<file path="src/rtl/set_input_ctrl_pkg.sv">
// Shared encodings and field-sequencing helpers for the set-button front end.
package set_input_ctrl_pkg;

  localparam logic [1:0] CLOCK_MODE = 2'b00;
  localparam logic [1:0] SET_MODE   = 2'b01;
  localparam logic [1:0] ALARM_MODE = 2'b10;

  typedef enum logic [2:0] {
    NONESET = 3'b000,
    SECSET  = 3'b001,
    MINSET  = 3'b010,
    HOURSET = 3'b100
  } field_e;

  // Mode 2'b11 is deliberately not a setting mode; it behaves as clock mode.
  function automatic logic is_setting_mode(input logic [1:0] m);
    return (m == SET_MODE) || (m == ALARM_MODE);
  endfunction

  // Alarm has no seconds field, so anything other than MIN advances to MIN.
  function automatic field_e next_field(input logic [1:0] m, input field_e f);
    if (m == SET_MODE) begin
      case (f)
        NONESET: return SECSET;
        SECSET:  return MINSET;
        MINSET:  return HOURSET;
        default: return SECSET;
      endcase
    end
    return (f == MINSET) ? HOURSET : MINSET;
  endfunction

endpackage

</file>
<file path="src/rtl/set_input_ctrl_btn_debounce.sv">
// One pushbutton: 2-flop synchroniser, stable-count debounce and a registered
// pulse on each accepted press (not on release).
module set_input_ctrl_btn_debounce #(
  parameter int DEB_CYC        = 1000000,
  parameter bit BTN_ACTIVE_LOW = 1'b1
) (
  input  logic clk,
  input  logic rst_n,
  input  logic btn_raw,
  output logic level,
  output logic rise
);

  localparam int              CW      = $clog2(DEB_CYC + 1);
  localparam logic [CW-1:0]   DEB_MAX = CW'(DEB_CYC);

  logic [1:0]    sync;
  logic          pressed;
  logic [CW-1:0] cnt;

  assign pressed = sync[1] ^ BTN_ACTIVE_LOW;

  // NOTE: state registers use non-blocking assignments so every flop samples
  // the pre-edge value of its neighbours, exactly like the real hardware.
  always_ff @(posedge clk or negedge rst_n) begin
    if (!rst_n) begin
      sync  <= {2{BTN_ACTIVE_LOW}};
      cnt   <= '0;
      level <= 1'b0;
      rise  <= 1'b0;
    end else begin
      sync <= {sync[0], btn_raw};
      if (pressed == level) begin
        cnt  <= '0;
        rise <= 1'b0;
      end else if (cnt == DEB_MAX) begin
        level <= pressed;
        cnt   <= '0;
        rise  <= pressed;
      end else begin
        cnt  <= cnt + 1'b1;
        rise <= 1'b0;
      end
    end
  end

endmodule

</file>
<file path="src/rtl/set_input_ctrl.sv">
// Set-button front end: debounced buttons, field-select FSM and gated
// increment command with hold-to-repeat.
module set_input_ctrl
  import set_input_ctrl_pkg::*;
#(
  parameter int DEB_CYC        = 1000000,
  parameter int HOLD_CYC       = 25000000,
  parameter int REP_CYC        = 5000000,
  parameter bit BTN_ACTIVE_LOW = 1'b1
) (
  input  logic       original_clk,
  input  logic       clr_n,
  input  logic [1:0] mode,
  input  logic       posswitch,
  input  logic       changetime,
  output logic [2:0] field,
  output logic       sel_pulse,
  output logic       inc_pulse,
  output logic       chg_held
);

  localparam int            HOLD_MAX  = (HOLD_CYC > REP_CYC) ? HOLD_CYC : REP_CYC;
  localparam int            HW        = $clog2(HOLD_MAX + 1);
  localparam logic [HW-1:0] HOLD_LAST = HW'(HOLD_CYC - 1);
  localparam logic [HW-1:0] REP_LAST  = HW'(REP_CYC - 1);

  logic          sel_rise, chg_rise, chg_level;
  field_e        field_q, field_d;
  logic [1:0]    mode_q;
  logic          gate_open, rep_fire, inc_fire;
  logic          armed, repeating;
  logic [HW-1:0] hold_cnt;

  set_input_ctrl_btn_debounce #(.DEB_CYC(DEB_CYC), .BTN_ACTIVE_LOW(BTN_ACTIVE_LOW)) u_pos_deb (
    .clk(original_clk), .rst_n(clr_n), .btn_raw(posswitch), .level(), .rise(sel_rise)
  );

  set_input_ctrl_btn_debounce #(.DEB_CYC(DEB_CYC), .BTN_ACTIVE_LOW(BTN_ACTIVE_LOW)) u_chg_deb (
    .clk(original_clk), .rst_n(clr_n), .btn_raw(changetime), .level(chg_level), .rise(chg_rise)
  );

  assign field    = field_q;
  assign chg_held = chg_level;

  // NOTE: the default assignment first guarantees every path drives field_d,
  // so no latch is inferred.
  always_comb begin
    field_d = field_q;
    if ((mode != mode_q) || !is_setting_mode(mode)) field_d = NONESET;
    else if (sel_pulse)                             field_d = next_field(mode, field_q);
  end

  always_ff @(posedge original_clk or negedge clr_n) begin
    if (!clr_n) begin
      field_q <= NONESET;
      mode_q  <= CLOCK_MODE;
    end else begin
      field_q <= field_d;
      mode_q  <= mode;
    end
  end

  // Repeat timer counts from the last emitted inc pulse; the first gap is
  // HOLD_CYC, later gaps REP_CYC.
  assign gate_open = (field_q != NONESET) && is_setting_mode(mode);
  assign rep_fire  = armed && (hold_cnt == (repeating ? REP_LAST : HOLD_LAST));
  assign inc_fire  = gate_open && chg_level && (chg_rise || rep_fire);

  always_ff @(posedge original_clk or negedge clr_n) begin
    if (!clr_n) begin
      sel_pulse <= 1'b0;
      inc_pulse <= 1'b0;
      armed     <= 1'b0;
      repeating <= 1'b0;
      hold_cnt  <= '0;
    end else begin
      sel_pulse <= sel_rise;
      inc_pulse <= inc_fire;
      if (!(chg_level && gate_open)) begin
        armed     <= 1'b0;
        repeating <= 1'b0;
        hold_cnt  <= '0;
      end else if (inc_fire) begin
        armed     <= 1'b1;
        repeating <= !chg_rise;
        hold_cnt  <= '0;
      end else if (armed) begin
        hold_cnt  <= hold_cnt + 1'b1;
      end
    end
  end

endmodule
</file>
<file path="config.mk">
export PLATFORM = ihp-sg13g2
export DESIGN_NAME = set_input_ctrl
export DESIGN_NICKNAME = d
export VERILOG_FILES = /design/src/rtl/set_input_ctrl_pkg.sv /design/src/rtl/set_input_ctrl_btn_debounce.sv /design/src/rtl/set_input_ctrl.sv
export SDC_FILE = /design/constraint.sdc
export NUM_CORES = 1
export LEC_CHECK = 0
export BUFFER_PORTS_ARGS = -buffer_cell sg13g2_buf_4
export CORE_MARGIN = 25
export CORE_UTILIZATION = 30
export DETAILED_ROUTE_END_ITERATION = 6
export GPL_TIMING_DRIVEN = 0
export PLACE_DENSITY = 0.41
export SLEW_MARGIN = 20
export SYNTH_ARGS = -nofsm -noshare
export SYNTH_HDL_FRONTEND = slang
export SYNTH_SLANG_ARGS = --single-unit
</file>
<file path="constraint.sdc">
create_clock -name original_clk -period 2.22 [get_ports original_clk]
set_clock_uncertainty 0.15 [all_clocks]
set_input_delay 0.111 -clock original_clk [delete_from_list [all_inputs] [get_ports original_clk]]
set_output_delay 0.111 -clock original_clk [all_outputs]
set_load 0.01 [all_outputs]
</file>
==> results.rst <==
.. list-table::
   :header-rows: 1

   * - Metric
     - Value
   * - Type of the worst min-delay path
     - reg2reg
   * - Area growth syn-to-layout
     - 16.6%
   * - Routed WL
     - 11,600 um
   * - Pre-antenna DRT Iters
     - 4
   * - Placeable core region
     - 23,400 sq um
   * - DRC Markers
     - 0
   * - Cell chain of the critical path
     - nand4_1, nor2_2, nand4_1, o21ai_1, buf_2, buf_8, buf_1, nor2_1
   * - Switching power total
     - 0.541 mW
   * - Portion of the post-synthesis area used by sequential elements
     - 55.4%
   * - Crit path max-delay family
     - simple AND/OR/NAND/NOR gates
   * - Number of global-route vias before repair
     - 3,066
   * - Data arrival time of the critical path
     - 1.82 ns
   * - Reg2reg path depth
     - 8
   * - Final WS setup
     - 0.412 ns
   * - Pre-CTS worst setup slack
     - 0.397 ns
   * - Final Setup Violations
     - 0
   * - IR drop worst, VDD
     - 11.9 mV
   * - Result of the run
     - finished, violations left
   * - Post-route non-filler standard cell count
     - 472
   * - Chip Height
     - 205 um
   * - Area occupied by registers
     - 4020 sq um
   * - Maximum number of buffers from clock root to sink
     - 2
   * - Maximum net fanout on the critical path
     - 8
   * - Complex-gate fraction of the synthesized area
     - 2.05%
   * - Max H-tree Level
     - 4
   * - Layout fillers
     - 1,497
   * - Pins over their fanout limit
     - 1
   * - List of most frequent post-synthesis cells
     - 82 x sg13g2_dfrbpq_1, 73 x sg13g2_nor2_1, 38 x sg13g2_xor2_1, 26 x sg13g2_nand3_1, 26 x sg13g2_xnor2_1
   * - Buffer count from post-CTS setup fixing
     - 0
   * - Post-route antenna net violation count
     - 0
   * - Worst-skew pair later-pin latency
     - 0.29 ns
   * - Initial cell density of the core
     - 31.0%
   * - Final cycle utilization of the critical path
     - 81.5%
   * - Synthesis-stage register bit count
     - 82
   * - Ys flop type
     - sg13g2_dfrbpq_1
   * - Final hold viol count
     - 0
   * - Post-DR wirelength/cell
     - 24.5 um
   * - Combined area of all synthesized cells
     - 7250 sq um
   * - Clock transition at path regs
     - 0.03 ns
   * - Pin count of the biggest net entering global routing
     - 17
   * - Number of cells after detailed placement
     - 437
   * - NumNets Final
     - 466
   * - Required time at the endpoint of the critical path
     - 2.24 ns
   * - Shortest clock period the worst path allows after layout
     - 1.81 ns
   * - Comb pwr share
     - 1.7%
   * - Part of the total power dissipated in the clock network
     - 43.3%
   * - Number of rows created at floorplan
     - 40
   * - WP buf/inv
     - 3
   * - Post-detail-place hpwl
     - 8360 um
   * - Library cells used by synthesis
     - 31
   * - Number of cells on the critical path
     - 8
   * - Routability cong.
     - 0.455
   * - I/O pins
     - 12
   * - Post-detailed-route via-to-cell ratio
     - 5.99
   * - DR iter-0 viols
     - 100
   * - Vias after detailed routing
     - 2,826
   * - FMAX
     - 553 MHz
   * - Max_slew headroom
     - 84.5%
   * - Pins over their slew limit
     - 0
   * - TritonCTS clock tree
     - done
   * - Setup repair after global routing missed its margin
     - no
   * - Worst hold path stage count
     - 0
   * - Slowest library cell on the worst path
     - sg13g2_nand4_1
   * - Share of layout cells above drive strength 1
     - 8.05%
   * - Net count after synthesis
     - 411
   * - Synthesized netlist cell count
     - 405
   * - Proportion of synthesized area in mux cells
     - 0.501%
   * - Failing checks
     - fanout limit
   * - Cell area after placement
     - 7560 sq um
   * - Total power density per cell area
     - 434 nW/um^2
   * - Portion of synthesized cell area occupied by the leading cell type
     - 55.4%
   * - Crit path capture type
     - register
   * - Buffers on Ports
     - 11
   * - Fraction of power spent switching nets
     - 14.7%
   * - Cells taking the most area after synthesis
     - sg13g2_dfrbpq_1 55%, sg13g2_xor2_1 7.6%, sg13g2_nor2_1 7.3%
   * - Top cell type by total area after synthesis
     - sg13g2_dfrbpq_1
   * - Library cell used as clock root buffer
     - sg13g2_buf_8
   * - Max capacitance violation total
     - 0
   * - Footprint of the multi-input gates
     - 3020 sq um
   * - Cell with the most instances on the worst path
     - sg13g2_nand4_1
   * - WS Path Type
     - reg2reg
   * - LEAKAGE
     - 972 nW
   * - Flop pwr share
     - 55.0%
   * - Count of yosys warnings during synthesis
     - 1
   * - Number of buffers inserted during clock tree synthesis
     - 17
   * - Area of the die
     - 42,200 sq um
   * - Simple-gate share of the synthesized area
     - 26.2%
   * - Non-Filler Cell Area, Final
     - 8450 sq um
   * - Die Span X
     - 205 um
   * - Remaining global-route overflow
     - 0
   * - Post-cts gate resize count
     - 0
   * - Internal power consumption
     - 3.13 mW
   * - Hold slack
     - 0.0428 ns
   * - Dominant combinational cell family by area after synthesis
     - simple AND/OR/NAND/NOR gates
   * - Most numerous cell in the Yosys netlist
     - sg13g2_dfrbpq_1
   * - Worst stage delay on the critical path
     - 0.33 ns
   * - Number of antenna violations at the first check in global routing
     - 0
   * - Mean post-synth cell area
     - 17.9 sq um
   * - Final TNS setup
     - 0 ns
   * - Post-synthesis share of cell area spent on xor and xnor gates
     - 12.8%
   * - Startpoint type of the worst setup path
     - register
   * - Tap cell instance count
     - 0
   * - Diodes inserted
     - 0
   * - Worst-margin pin slew
     - 0.389 ns
   * - Wire length of the first global-routing pass
     - 19,300 um
   * - Clk sinks
     - 82
   * - Overall fraction of global-route tracks in use
     - 3.95%
## logic make-up (layout without fill, tap and decap cells)
family                    after synthesis  count (layout)
muxes                                   2               2
DFF                                    82              82
AOI/OAI and AO/OA                      15              15
and+or+nand+nor                       212             212
buffers and inverters                  30              97
xor gates and xnor gates               64              64
## final timing paths
check / start / slack, ns / endpoint
worst min-delay path: u_chg_deb.sync[0] / 0.04 / u_chg_deb.sync[1]
min in group asynchronous: clr_n / 0.22 / u_pos_deb.cnt[13]
max in group asynchronous: clr_n / 1.32 / hold_cnt[8]
worst max-delay path: hold_cnt[4] / 0.41 / hold_cnt[14]
worst min register to register: u_chg_deb.sync[0] / 0.04 / u_chg_deb.sync[1]
worst max register to register: hold_cnt[4] / 0.41 / hold_cnt[14]
## state kept, by name, indices dropped and copies added (netlist names)
register and flops:
hold_cnt 25, u_chg_deb.cnt 20, u_pos_deb.cnt 20, field 3, mode_q 2, u_chg_deb.sync 2, u_pos_deb.sync 2, armed 1
inc_pulse 1, repeating 1, sel_pulse 1, u_chg_deb.level 1, u_chg_deb.rise 1, u_pos_deb.level 1, u_pos_deb.rise 1
## repair_timing
item,4_1_cts,5_1_grt
endpoints found under the setup margin,0,0
hold buffers,4,0
endpoints found under the hold margin,7,0
## cells in the final DEF, fill, tap and decap left out, types with 2 or more instances in the layout
cell type             count
sg13g2_inv_1             33
sg13g2_nand4_1           24
sg13g2_nor2_2             4
sg13g2_or2_1              4
sg13g2_xor2_1            38
sg13g2_nor2_1            73
sg13g2_nand2b_1          11
sg13g2_a22oi_1            2
sg13g2_buf_16            16
sg13g2_nand3_1           26
sg13g2_nor3_1             9
sg13g2_nor4_2             2
sg13g2_mux2_1             2
sg13g2_nand3b_1           2
sg13g2_o21ai_1            5
sg13g2_a21oi_1            6
sg13g2_nand2_1           19
sg13g2_dfrbpq_1          82
sg13g2_and2_1             9
sg13g2_xnor2_1           26
sg13g2_dlygate4sd3_1      4
sg13g2_buf_8              3
sg13g2_or3_1              3
sg13g2_and4_1             3
sg13g2_nor4_1            13
sg13g2_buf_4             11
sg13g2_nor2b_1            7
sg13g2_buf_1             29
## metal layers
metal	routed length (um)	GRT usage [%]	up-vias
Metal5	0	0	-
Metal4	78	0	0
Metal3	5110	6.59	13
Metal2	6380	9.49	1259
Metal1	-	-	1554
## final cells by class
| cell class | count | share of cell area (%) |
|---|---|---|
| clock buffers | 17 | 8.86 |
| inverters | 19 | 1.22 |
| multi-input cells | 293 | 35.7 |
| clock inverters | 14 | 0.901 |
| flip-flops and latches | 82 | 47.5 |
| repair buffers | 36 | 4.46 |
| plain buffers | 11 | 1.35 |
## through the flow
stage | utilization (%) | power (mW)
after global routing | 36.2 | 3.77
after detailed placement | 32.4 | 2.10
final | 36.2 | 3.67
after CTS | 36.2 | 3.71
after floorplan | - | 2.06
after global placement | 31.7 | 2.09
## power groups by stage
| stage | registers, mW | logic [mW] | clock network, mW |
|---|---|---|---|
| floorplan | 2.04 | 0.0192 | 0 |
| global placement | 2.04 | 0.0507 | 0 |
| CTS | 2.02 | 0.0638 | 1.62 |
| finish | 2.02 | 0.0614 | 1.59 |
| global route | 2.02 | 0.0694 | 1.68 |
| detailed placement | 2.04 | 0.0591 | 0 |
Power figures use the tool's default switching activity.
